`src/rtl/ishift_seq.sv`:
```
// ishift_seq: FIFO-buffered command sequencer for the iterative shifter; define ISHIFT_SEQ_SAT_EN to bypass counts >= WIDTH
module ishift_seq #(
   parameter int WIDTH       = 16,
   parameter int FDEPTH_LOG2 = 2
) (
   input  logic                   clk,
   input  logic                   arst,
   input  logic                   cmd_valid,
   output logic                   cmd_ready,
   input  logic [1:0]             cmd_fmt,
   input  logic [4:0]             cmd_cnt,
   input  logic [WIDTH-1:0]       cmd_a,
   output logic                   res_valid,
   input  logic                   res_ready,
   output logic [WIDTH-1:0]       res_y,
   output logic [FDEPTH_LOG2:0]   pending,
   output logic                   sh_go,
   output logic [1:0]             sh_fmt,
   output logic [4:0]             sh_cnt,
   output logic [WIDTH-1:0]       sh_a,
   input  logic                   sh_busy,
   input  logic [WIDTH-1:0]       sh_y
);
   localparam int DEPTH = 1 << FDEPTH_LOG2;
   localparam logic [2:0] IDLE   = 3'd0;
   localparam logic [2:0] LAUNCH = 3'd1;
   localparam logic [2:0] ARM    = 3'd2;
   localparam logic [2:0] WAIT   = 3'd3;
   localparam logic [2:0] DONE   = 3'd4;

   logic [1:0]             f_fmt [DEPTH];
   logic [4:0]             f_cnt [DEPTH];
   logic [WIDTH-1:0]       f_a   [DEPTH];
   logic [FDEPTH_LOG2-1:0] wr_ptr, rd_ptr;
   logic [FDEPTH_LOG2:0]   count;
   logic [2:0]             state;
   logic                   push, pop, sat;

   assign cmd_ready = count != (FDEPTH_LOG2+1)'(DEPTH);
   assign push      = cmd_valid & cmd_ready;
   assign pop       = state == IDLE && count != '0 && !res_valid;
   assign sh_go     = state == LAUNCH;
   assign pending   = count + (FDEPTH_LOG2+1)'(state != IDLE);
`ifdef ISHIFT_SEQ_SAT_EN
   assign sat = pop && 32'(f_cnt[rd_ptr]) >= WIDTH;
`else
   assign sat = 1'b0;
`endif

   // command storage; entries need no reset since count gates every read
   always_ff @(posedge clk) begin
      if (push) begin
         f_fmt[wr_ptr] <= cmd_fmt;
         f_cnt[wr_ptr] <= cmd_cnt;
         f_a[wr_ptr]   <= cmd_a;
      end
   end

   // FIFO bookkeeping, launch FSM and held result register
   always_ff @(posedge clk or posedge arst) begin
      if (arst) begin
         wr_ptr    <= '0;
         rd_ptr    <= '0;
         count     <= '0;
         state     <= IDLE;
         res_valid <= 1'b0;
         res_y     <= '0;
         sh_fmt    <= '0;
         sh_cnt    <= '0;
         sh_a      <= '0;
      end else begin
         if (push) wr_ptr <= wr_ptr + FDEPTH_LOG2'(1);
         if (pop) rd_ptr <= rd_ptr + FDEPTH_LOG2'(1);
         count <= count + (FDEPTH_LOG2+1)'(push) - (FDEPTH_LOG2+1)'(pop);
         case (state)
            IDLE: begin
               if (sat) begin
                  res_y     <= f_fmt[rd_ptr] == 2'd2 ? {WIDTH{f_a[rd_ptr][WIDTH-1]}} : '0;
                  res_valid <= 1'b1;
                  state     <= DONE;
               end else if (pop) begin
                  sh_fmt <= f_fmt[rd_ptr];
                  sh_cnt <= f_cnt[rd_ptr];
                  sh_a   <= f_a[rd_ptr];
                  state  <= LAUNCH;
               end
            end
            LAUNCH: state <= ARM;
            ARM:    state <= WAIT;
            WAIT: begin
               if (!sh_busy) begin
                  res_y     <= sh_y;
                  res_valid <= 1'b1;
                  state     <= DONE;
               end
            end
            DONE: begin
               if (res_ready) begin
                  res_valid <= 1'b0;
                  state     <= IDLE;
               end
            end
            default: state <= IDLE;
         endcase
      end
   end
endmodule
```
`config.mk`:
```
export PLATFORM = ihp-sg13g2
export DESIGN_NAME = ishift_seq
export DESIGN_NICKNAME = d
export VERILOG_FILES = /design/src/rtl/ishift_seq.sv
export SDC_FILE = /design/constraint.sdc
export NUM_CORES = 1
export LEC_CHECK = 0
export BUFFER_PORTS_ARGS = -buffer_cell sg13g2_buf_2
export CAP_MARGIN = 20
export CORE_MARGIN = 25
export CORE_UTILIZATION = 40
export CTS_CLUSTER_SIZE = 6
export DETAILED_ROUTE_END_ITERATION = 8
export PLACE_DENSITY_LB_ADDON = 0.1
export SYNTH_ARGS = -nofsm -noshare
export SYNTH_HDL_FRONTEND = slang
export SYNTH_SLANG_ARGS = --single-unit
```
`constraint.sdc`:
```
create_clock -name clk -period 1.7 [get_ports clk]
set_input_delay 0.17 -clock clk [delete_from_list [all_inputs] [get_ports clk]]
set_output_delay 0.17 -clock clk [all_outputs]
set_load 0.02 [all_outputs]
```
# Yosys cells after proc, flatten, opt, wreduce, memory -nomap -nowiden
# Memory sizes are Yosys's and may differ from the RTL's. A register that Yosys moved wholly into a read port is not among the register bits.
# Index checks and enable logic that the tools add are counted.
dict set report word_totals {
  reg_bits 27
  latchBits 0
  ram_bits 92
  mem_bits_ro 0
  inputBits 44
  out_inout_bits 45
  n_memories 3
}
dict set report op_classes {
  n_addsub 5
  n_mul 0
  div_mod_pow 0
  magnitude_cmp 0
  n_eq_ne 8
  shift 0
  n_mux 9
  n_bitwise 2
  n_reduce_logical 11
}
# memory depth word_bits rd rd_clocked_by_memory_dff wr line_no
set mem_list {}
lappend mem_list {f_a 4 16 1 1 1 33} ;# logic [WIDTH-1:0] f_a [DEPTH];
lappend mem_list {f_cnt 4 5 1 1 1 32} ;# logic [4:0] f_cnt [DEPTH];
lappend mem_list {f_fmt 4 2 1 1 1 31} ;# logic [1:0] f_fmt [DEPTH];
# op count
set ops {}
lappend ops {{3-bit one-hot mux with 5 select lines} 1}
lappend ops {{3-bit 2-to-1 mux} 3}
lappend ops {{3-bit by 1-bit adder with 3-bit output} 2}
lappend ops {{3-bit by 2-bit equality test with 1-bit output (second input constant)} 2}
lappend ops {{2-bit inequality test (second input constant)} 3}
lappend ops {{3-bit AND reduction} 2}
lappend ops {{3-bit nonzero test} 2}
lappend ops {{2-bit by 1-bit adder with 2-bit output (second input constant)} 2}
lappend ops {{1-bit 2-to-1 mux} 4}
lappend ops {{2-bit AND reduction} 2}
lappend ops {{3-bit by 1-bit equality test with 1-bit output (second input constant)} 1}
lappend ops {{3-bit equality test (second input constant)} 1}
lappend ops {{3-bit zero test} 1}
lappend ops {{3-bit inequality test (second input constant)} 1}
lappend ops {{3-bit by 1-bit subtractor with 3-bit output} 1}
lappend ops {{1-bit logical AND} 2}
lappend ops {{1-bit one-hot mux with 2 select lines} 1}
lappend ops {{2-bit nonzero test} 1}
lappend ops {{1-bit bitwise AND} 1}
lappend ops {{1-bit zero test} 1}
lappend ops {{1-bit NOT} 1}

# Logic depth before layout (Yosys ltp)
# Gate-level depths: netlist of the first run.
dict set report depth {
  depth_word 5
  ltp_mapped 7
}

# Least setup slack after synthesis of the first run
# No wires, ideal clock.
dict set report synth_timing {
  path_kind {reg-to-reg}
  startpoint {register res_valid}
  endpoint {register sh_a[10], read port of f_a}
  t_arrival_ns 0.918
  required_ns 1.578
  slack_ns 0.660
  stages_incl_launch_ff 7
  path_buffers 3
  synth_period_minus_slack_ns 1.040
  path_cell_list {dfrbpq_1 -> or4_1 -> buf_4 -> nor2_2 -> buf_8 -> buf_8 -> mux2_1}
}
dict set report synth_between {
  elab_chain_len 3
}
# element line_no
set synth_rtl {}
lappend synth_rtl {{start: declaration} 13} ;# output logic res_valid,
lappend synth_rtl {{start signal: assignment} 66} ;# res_valid <= 1'b0;
lappend synth_rtl {{start signal: assignment} 79} ;# res_valid <= 1'b1;
lappend synth_rtl {{start signal: assignment} 93} ;# res_valid <= 1'b1;
lappend synth_rtl {{1-bit zero test} 41} ;# assign pop = state == IDLE && count != '0 && !res_valid;
lappend synth_rtl {{1-bit logical AND} 41}
lappend synth_rtl {{2-bit AND reduction (no source line)} --}
lappend synth_rtl {{end: declaration} 20} ;# output logic [WIDTH-1:0] sh_a,
# No other way between the ends.
# A chain may end at the register's enable or synchronous reset.

# Final worst setup path of the first run
dict set report layout_timing {
  startpoint {register state[1]}
  endpoint {output pending[2]}
}
dict set report layout_between {
  elab_chain_len 2
}
# element line_no
set layout_rtl {}
lappend layout_rtl {{start: declaration} 36} ;# logic [2:0] state;
lappend layout_rtl {{start signal: assignment} 65} ;# state <= IDLE;
lappend layout_rtl {{start signal: assignment} 80} ;# state <= DONE;
lappend layout_rtl {{start signal: assignment} 85} ;# state <= LAUNCH;
lappend layout_rtl {{3-bit nonzero test} 43} ;# assign pending = count + (FDEPTH_LOG2+1)'(state != IDLE);
lappend layout_rtl {{3-bit by 1-bit adder with 3-bit output} 43}
lappend layout_rtl {{end: declaration} 16} ;# output logic [FDEPTH_LOG2:0] pending,
# No other way between the ends.

==> impl_metrics.toml, run 1 <==
[logic_synthesis]
synth.mux.area_fraction_pct = 28.8
yosys.area_share.simple_pct = 3.03
synth_compound_area_share_pct = 1.14
syn_area_um2 = 11400
synth.avg_cell_area_um2 = 29.3
syn_inst = 390
synth_cell_type_count = 32
synthFlopType = "dfrbpq_1"
synth-seq-area-share_pct = 60.9
synth_comb_area_leader = "multiplexers"
yosysWarnings = 1
ys_ff_latch = 142
synth-xor-area-share_pct = 0.890

[outcome]
status = "finished, violations left"
violations = "max-fanout violations"

[route]
vias = 3723
wl_mm = 19.9
metal2_length_mm = 10.4
drc = 0
vias_per_cell = 5.52
dr_wl_metal4_um = 53
firstDrtPassIters = 4
antenna_left = 0
wl_per_cell_um = 29.6
drt_iter0_drc = 138
dr_wl_metal3_mm = 9.52

[placement]
hpwl_mm = 14.5
gp_congestion = 0.571
port_buffers = 88

[floorplan]
tapCellCount = 0
die_area_um2 = 48000
core_area_um2 = 28000
dieWidth_um = 219
dieHeight_um = 219
ios = 89
initial_core_util_pct = 40.8
rows = 44

[clock_tree]
clk_path_buf_depth = 3
clkTransAtPathRegs_ps = 20
clk_latency_ps = 380
cts.sinks = 142
cts_setup_buffers = 0
cts-root-buf = "buf_8"
cts_buffers = 49
cts_tree = "built"
cts-htree-levels = 5

[timing]
tightest_slew_ps = 418
hold_viol_final = 0
drv_fanout = 1
grt_setup_unrepaired = "no"
fmax_mhz = 740
finClkSkew_ps = 12.9
fin_crit_sh_pct = 79.5
period_minus_slack_ps = 1350
slew_viol_final = 0
slew_headroom_pct = 83.3
setup_viol = 0
timing.setup.tns_ps = 0

[power_and_ir_drop]
p_seq_share_pct = 49.8
p_per_area_nw_per_um2 = 995
clkPwrFrac_pct = 27.2
p_sw_mw = 3.09
switching_share_pct = 21.1
p_comb_share_pct = 23.0
ir_drop_uv = 11300
p_leak_nw = 956
p_int_mw = 11.6

[global_routing]
antenna_found_initial = 0
grt_max_degree = 17
track_usage_pct = 5.71
grt_pass1_wl_mm = 30.5
grt-ovfl-total = 0
first_global_vias = 4242

[worst_setup_path]
max_stage_delay_ps = 220
critPathSlowestCell = "dfrbpq_1"
startpoint_type = "register"
critPathCaptureType = "output pin"
worstPathRequired_ps = 1530
cp_max_fo = 7
path_class = "reg -> out"
cp_cell_sequence = "or2_1 -> nor2_1 -> nand3b_1 -> xnor2_1 -> buf_2"
cp_num_buf_inv = 1
cp_top_family = "simple AND/OR/NAND/NOR gates"
critPathArrivalTime_ps = 1180

[cells_and_area]
nNetsFinal = 706
syn2layout_area_growth_pct = 29.3
fin_util_pct = 52.7
drive_above_1_share_pct = 22.3
antennaDiodeCount = 0
final_common_cell = "dfrbpq_1"
layout_common_cells = "142 x dfrbpq_1, 133 x mux2_1, 94 x buf_2, 92 x tiehi, 34 x buf_8"

[min_path]
hold_path_class = "in -> reg"

[flow_run]
drv_cap = 0
[cell usage after synthesis, types with 2 or more instances]
cell type | instances | area [um^2]
nor3_1 | 4 | 36.3
o21ai_1 | 5 | 45.4
xnor2_1 | 5 | 72.6
or2_1 | 2 | 18.1
xor2_1 | 2 | 29.0
dfrbpq_1 | 142 | 6960
buf_16 | 2 | 90.7
inv_1 | 6 | 32.7
nand3b_1 | 4 | 50.8
mux2_1 | 133 | 2410
buf_1 | 5 | 36.3
nor2_2 | 2 | 21.8
nand2_1 | 6 | 43.5
buf_2 | 4 | 36.3
mux4_1 | 23 | 876
a21oi_1 | 5 | 45.4
nor2_1 | 4 | 29.0
buf_4 | 6 | 87.1
buf_8 | 13 | 307
nor2b_1 | 3 | 27.2
and3_1 | 3 | 38.1
[power groups by stage]
stage	clock network, mW	registers, mW	logic, mW
3_3_place_gp	0	7.35	3.35
2_1_floorplan	0	7.30	2.66
4_1_cts	4.06	7.35	3.43
6_report	4.00	7.32	3.37
3_5_place_dp	0	7.38	3.38
5_1_grt	4.25	7.47	3.66
[routing by layer]
layer	track usage [%]	share of wire [%]
Metal5	0	0
Metal3	9.85	48
Metal4	0	0.27
Metal2	13.3	52
[area by class of cell]
| type | instances | area [um^2] |
|---|---|---|
| Tie cell | 92 | 668 |
| Clock inverter | 14 | 76.2 |
| Inverter | 6 | 32.7 |
| Fill cell | 1446 | 13300 |
| Clock buffer | 49 | 1500 |
| Multi-Input combinational cell | 211 | 3870 |
| Sequential cell | 142 | 6960 |
| Timing Repair Buffer | 160 | 1660 |
[path summary, 6_finish.rpt]
path	endpoint	from	slack, ps	depth (start not counted)
worst max-delay path	pending[2]	state[1]$_DFFE_PP0P_	350	5
worst min-delay path	f_a[0][7]$_DFFE_PP_	cmd_a[7]	20	2
worst max register to register	f_a[1][5]$_DFFE_PP_	count[1]$_DFF_PP0_	380	5
worst min register to register	f_a[2][11]$_DFFE_PP_	f_a[2][11]$_DFFE_PP_	310	1
max in group asynchronous	rd_ptr[0]$_DFFE_PP0P_	arst	1070	4
min in group asynchronous	sh_cnt[2]$_DFFE_PP0P_	arst	150	2
[metrics by stage]
stage          cell area, um^2  worst slack [ps]  std cells  hold WS, ps  power (mW)
2_1_floorplan            12100               448        481          287        9.96
3_3_place_gp             12600               337        578          309        10.7
3_5_place_dp             12600               350        578          311        10.8
4_1_cts                  14600               310        666         2.19        14.8
5_1_grt                  14800               238        674         2.50        15.4
6_report                 14800               348        674         21.3        14.7
[sequential cells by signal, indices dropped and copies added, names as in the netlist]
signal,cells
sh_a,16
res_valid,1
rd_ptr,2
sh_cnt,5
sh_fmt,2
res_y,16
f_a,64
count,3
f_cnt,20
f_fmt,8
state,3
wr_ptr,2
[worst reg2reg max path, stage delays in order (launching register included)]
cell,delay [ps]
dfrbpq_1,260
nor2_2,90
a21oi_2,160
nand3b_1,290
buf_1,240
mux2_1,180
[what timing repair did]
action                    in CTS  in global routing
gates resized for setup        0                  0
hold buffers                  25                  8
hold endpoints to repair      39                 29
[logic make-up after synthesis]
family,Yosys count
other cells,1
buf+inv,36
compound gates,13
simple gates,35
xor+xnor,7
mux,156
flops,142
Note: power is estimated with default switching activity, not from simulation.
==> inputs of run 2 (changes only) <==
clock period = 1.3 ns   (was 1.7 ns; I/O delays follow)
==> run 2 against run 1 <==
- non-clock buffer count increased by 15
- die area unchanged
- clock power increased by 31%
- utilization increased by 1.2 points
- the flow still finishes with violations (max-fanout violations)
- clock skew decreased by 4.3 ps
- design area increased by 2.3%
- flip-flop and latch count unchanged
- largest cell class unchanged
- combinational power increased by 39%
- via count increased by 0.99%
- count of clock-buffer cells in the layout unchanged
- wire length increased by 1.4%
- power increased by 33%
==> impl_metrics.toml, run 2 (same netlist as run 1, synthesis figures left out) <==
[outcome]
status = "finished, violations left"
violations = "max-fanout violations"

[placement]
placed_cells = 580
gp_congestion = 0.566
port_buffers = 88
hpwl_mm = 14.4

[cells_and_area]
nNetsFinal = 721
antennaDiodeCount = 0
biggestRegsByFlops = "f_a (64), f_cnt (20)"
regMostFlops = "f_a"
layout_common_cells = "139 x dfrbpq_1, 133 x mux2_1, 105 x buf_2, 92 x tiehi, 41 x dlygate4sd3_1"
final_common_cell = "dfrbpq_1"
fin_util_pct = 53.9
largest_reg_flops = 64
multi_input_area_um2 = 3870
n_fill_cell = 1439
finalNonFillerCells = 689
regArea_um2 = 6960
drive_above_1_share_pct = 25.5
syn2layout_area_growth_pct = 32.3

[worst_setup_path]
startpoint = "state[1]$_DFFE_PP0P_"
startpoint_type = "register"
critPathArrivalTime_ps = 1090
cp_max_fo = 5
r2r-start = "res_valid$_DFFE_PP0P_"
worstPathRequired_ps = 1170
path_class = "reg -> out"
critPathCaptureType = "output pin"

[floorplan]
tapCellCount = 0
rows = 44
initial_core_util_pct = 40.8
ios = 89
dieWidth_um = 219
core_area_um2 = 28000
die_area_um2 = 48000
dieHeight_um = 219

[clock_tree]
cts_buffers = 49
clk_path_buf_depth = 3
cts_tree = "built"
clk_latency_ps = 370
clkTransAtPathRegs_ps = 30
cts-root-buf = "buf_8"
cts-htree-levels = 5
cts.sinks = 142

[power_and_ir_drop]
ir_drop_uv = 12700
p_per_area_nw_per_um2 = 1290
p_leak_nw = 939

[flow_run]
drv_cap = 0

[timing]
slew_viol_final = 0
grt_setup_unrepaired = "yes"
fin_crit_sh_pct = 93.7
period_minus_slack_ps = 1220
timing.setup.tns_ps = 0
tightest_slew_ps = 384
slew_headroom_pct = 84.7
drv_fanout = 1
fmax_mhz = 821
hold_viol_final = 0
finClkSkew_ps = 8.58
setup_viol = 0

[route]
vias_per_cell = 5.46
firstDrtPassIters = 4
antenna_left = 0
wl_per_cell_um = 29.4
metal2_length_mm = 10.6
vias = 3760
drt_iter0_drc = 83
dr_wl_metal4_um = 141
wl_mm = 20.2
drc = 0
dr_wl_metal3_mm = 9.50

[global_routing]
first_global_vias = 4234
grt_pass1_wl_mm = 30.6
grt_max_degree = 17
antenna_found_initial = 0
track_usage_pct = 5.70
grt-ovfl-total = 0

[min_path]
hold_path_class = "in -> reg"
min-delay-start = "cmd_valid"
## run 2: changes by cell type in the layout (fill, tap and decap cells not counted), sizes merged
cell | previous run | this run
dlygate4sd3 | 33 | 41
buf | 176 | 183
## run 2: final cells by class
cell class,count,share of cell area [%]
Timing Repair Buffer,175,13.2
Multi-Input combinational cell,211,25.6
Inverter,6,0.216
Sequential cell,142,46.1
Tie cell,92,4.42
Clock buffer,49,9.95
Clock inverter,14,0.504
## run 2: final timing paths
| path | endpoint | cells after the start | slack [ps] |
|---|---|---|---|
| max | pending[2] | 5 | 80 |
| min reg2reg | state[1]$_DFFE_PP0P_ | 1 | 290 |
| min | count[2]$_DFF_PP0_ | 3 | 40 |
| max in group asynchronous | sh_a[10]$_DFFE_PP0P_ | 4 | 780 |
| min in group asynchronous | sh_a[0]$_DFFE_PP0P_ | 2 | 240 |
| max reg2reg | sh_cnt[3]$_DFFE_PP0P_ | 4 | 100 |
## run 2: critical path: stages (launching register included)
cell and delay [ps]:
dfrbpq_2 190, or2_1 130, nor2_2 80, nand3b_1 100, xnor2_1 100, buf_2 120
## run 2: repair_timing
action,CTS,global route
endpoints found under the hold margin,110,0
endpoints found under the setup margin,2,2
gates resized for setup,2,6
cloned,0,0
pin swaps,0,1
setup buffers,0,5
hold buffers,41,0
## run 2: per-layer routing
| metal | track usage, % | vias to the layer above | share of wire, % |
|---|---|---|---|
| Metal4 | 0 | 0 | 0.70 |
| Metal1 | - | 2050 | - |
| Metal2 | 13.7 | 1691 | 52 |
| Metal5 | 0 | - | 0 |
| Metal3 | 9.50 | 19 | 47 |
## run 2: through the flow
stage	instance area, um^2	hold WS [ps]	setup slack, ps	total power, mW
finish	15100	39.8	81.3	19.5
global route	15100	20.1	-28.3	20.3
CTS	15100	9.63	2.83	19.6
detailed placement	12800	308	80.8	14.2
global placement	12800	302	102	14.1
floorplan	12100	255	87.6	13.0
## run 2: where the power goes
group | internal (mW) | switching (mW) | total, mW
combinational | 2.90 | 1.79 | 4.70
sequential | 8.78 | 0.753 | 9.53
clock | 3.68 | 1.59 | 5.26
total | 15.4 | 4.13 | 19.5
==> inputs of run 3 (changes only) <==
CORE_MARGIN = 24   (was 25)
==> run 3 against run 2 <==
- the flow still finishes with violations (max-fanout violations)
- first-iteration DRC count rose by 39%
- clock power barely moved
- final cell count did not move
- critical path depth did not move
- via count grew 1.6%
- critical path type unchanged
- register-to-register slack barely moved
- power down 0.63%
- sequential power about the same
==> impl_metrics.toml, run 3 (same netlist as run 1, synthesis figures left out) <==
[cells_and_area]
largest_reg_flops = 64
fin_util_pct = 53.6
nNetsFinal = 721
layout_common_cells = "140 x dfrbpq_1, 133 x mux2_1, 98 x buf_2, 92 x tiehi, 41 x dlygate4sd3_1"
antennaDiodeCount = 0
finalNonFillerCells = 689
regMostFlops = "f_a"
final_common_cell = "dfrbpq_1"
syn2layout_area_growth_pct = 31.8
drive_above_1_share_pct = 23.9
biggestRegsByFlops = "f_a (64), f_cnt (20)"

[floorplan]
ios = 89
dieHeight_um = 217
initial_core_util_pct = 40.6
die_area_um2 = 47100
dieWidth_um = 217
tapCellCount = 0
rows = 44
core_area_um2 = 28100

[timing]
grt_setup_unrepaired = "yes"
setup_viol = 0
timing.setup.tns_ps = 0
hold_viol_final = 0
finClkSkew_ps = 5.82
fmax_mhz = 822
drv_fanout = 1
fin_crit_sh_pct = 93.6
tightest_slew_ps = 405
slew_viol_final = 0
period_minus_slack_ps = 1220
fin_ws_ps = 83.3
slew_headroom_pct = 83.8

[worst_setup_path]
cp_top_family = "simple AND/OR/NAND/NOR gates"
cp_cell_sequence = "or2_1 -> nor2_2 -> nand3b_1 -> xnor2_1 -> buf_2"
path_class = "reg -> out"
critPathArrivalTime_ps = 1090
critPathSlowestCell = "dfrbpq_2"
startpoint_type = "register"
cp_max_fo = 7
max_stage_delay_ps = 210
cp_num_buf_inv = 1
worstPathRequired_ps = 1170
critPathCaptureType = "output pin"

[route]
wl_mm = 20.2
antenna_left = 0
vias = 3822
firstDrtPassIters = 4
drc = 0
metal2_length_mm = 10.5
wl_per_cell_um = 29.3
dr.max_layer_used = "Metal4"
dr_wl_metal4_um = 146
vias_per_cell = 5.55
drt_iter0_drc = 115
dr_wl_metal3_mm = 9.61

[placement]
placed_cells = 584
port_buffers = 88
hpwl_mm = 14.7
gp_congestion = 0.578
place_ws_ps = 85.1

[power_and_ir_drop]
switching_share_pct = 21.2
p_sw_mw = 4.11
clkPwrFrac_pct = 27.1
p_comb_share_pct = 23.7
p_int_mw = 15.3
p_per_area_nw_per_um2 = 1290
p_leak_nw = 949
finalPower_mw = 19.4
p_seq_share_pct = 49.2
ir_drop_uv = 10700

[clock_tree]
cts_buffers = 49
cts-root-buf = "buf_8"
cts_tree = "built"
clk_path_buf_depth = 3
clk_latency_ps = 370
cts.sinks = 142
cts-htree-levels = 5
clkTransAtPathRegs_ps = 20

[global_routing]
grt_max_degree = 17
grt-ovfl-total = 0
antenna_found_initial = 0
grt_pass1_wl_mm = 31.1
track_usage_pct = 5.82
first_global_vias = 4372

[min_path]
hold_path_class = "in -> reg"

[flow_run]
drv_cap = 0

[outcome]
violations = "max-fanout violations"
status = "finished, violations left"
==> run 3: area by class of cell <==
type | count | area, um^2
clock buffers | 49 | 1500
repair buffers | 175 | 1950
flip-flops and latches | 142 | 6960
multi-input cells | 211 | 3870
inverters | 6 | 32.7
fillers | 1432 | 13000
tie cells | 92 | 668
clock inverters | 14 | 76.2
==> run 3: power groups by stage <==
stage	registers [mW]	clock network, mW	logic [mW]
2_1_floorplan	9.54	0	3.48
3_3_place_gp	9.55	0	4.51
3_5_place_dp	9.60	0	4.52
4_1_cts	9.56	5.31	4.65
5_1_grt	9.71	5.51	4.96
6_report	9.54	5.25	4.59
==> run 3: metal layers <==
metal / vias up / GRT usage [%]
Metal1: 2051 / -
Metal2: 1748 / 13.6
Metal3: 23 / 10.0
Metal4: 0 / 0
Metal5: - / 0
==> run 3: through the flow <==
step	hold slack (ps)	area [um^2]
6_report	24.4	15100
5_1_grt	9.02	15100
4_1_cts	6.06	15000
3_5_place_dp	307	12800
3_3_place_gp	302	12800
2_1_floorplan	255	12100
==> run 3: path summary, 6_finish.rpt <==
| check | start | to | slack (ps) | cells after the start |
|---|---|---|---|---|
| max in group asynchronous | arst | state[1]$_DFFE_PP0P_ | 780 | 4 |
| setup reg to reg | count[0]$_DFF_PP0_ | f_cnt[3][0]$_DFFE_PP_ | 110 | 5 |
| setup / recovery | state[1]$_DFFE_PP0P_ | pending[2] | 80 | 5 |
| min in group asynchronous | arst | sh_cnt[0]$_DFFE_PP0P_ | 310 | 3 |
| hold / removal | sh_busy | state[1]$_DFFE_PP0P_ | 20 | 3 |
| hold reg to reg | state[0]$_DFFE_PP0P_ | state[1]$_DFFE_PP0P_ | 310 | 1 |
==> run 3: tightest hold or removal path, cell delays in order <==
cell and delay (ps):
buf_2 60, nor2b_1 50, a21oi_1 80
==> run 3: what timing repair did <==
action                                  CTS  global route
setup buffers                             0             1
gates resized for setup                   1             5
hold endpoints to repair                110             0
endpoints found under the setup margin    1            14
pin swaps                                 0             2
hold buffers                             41             0
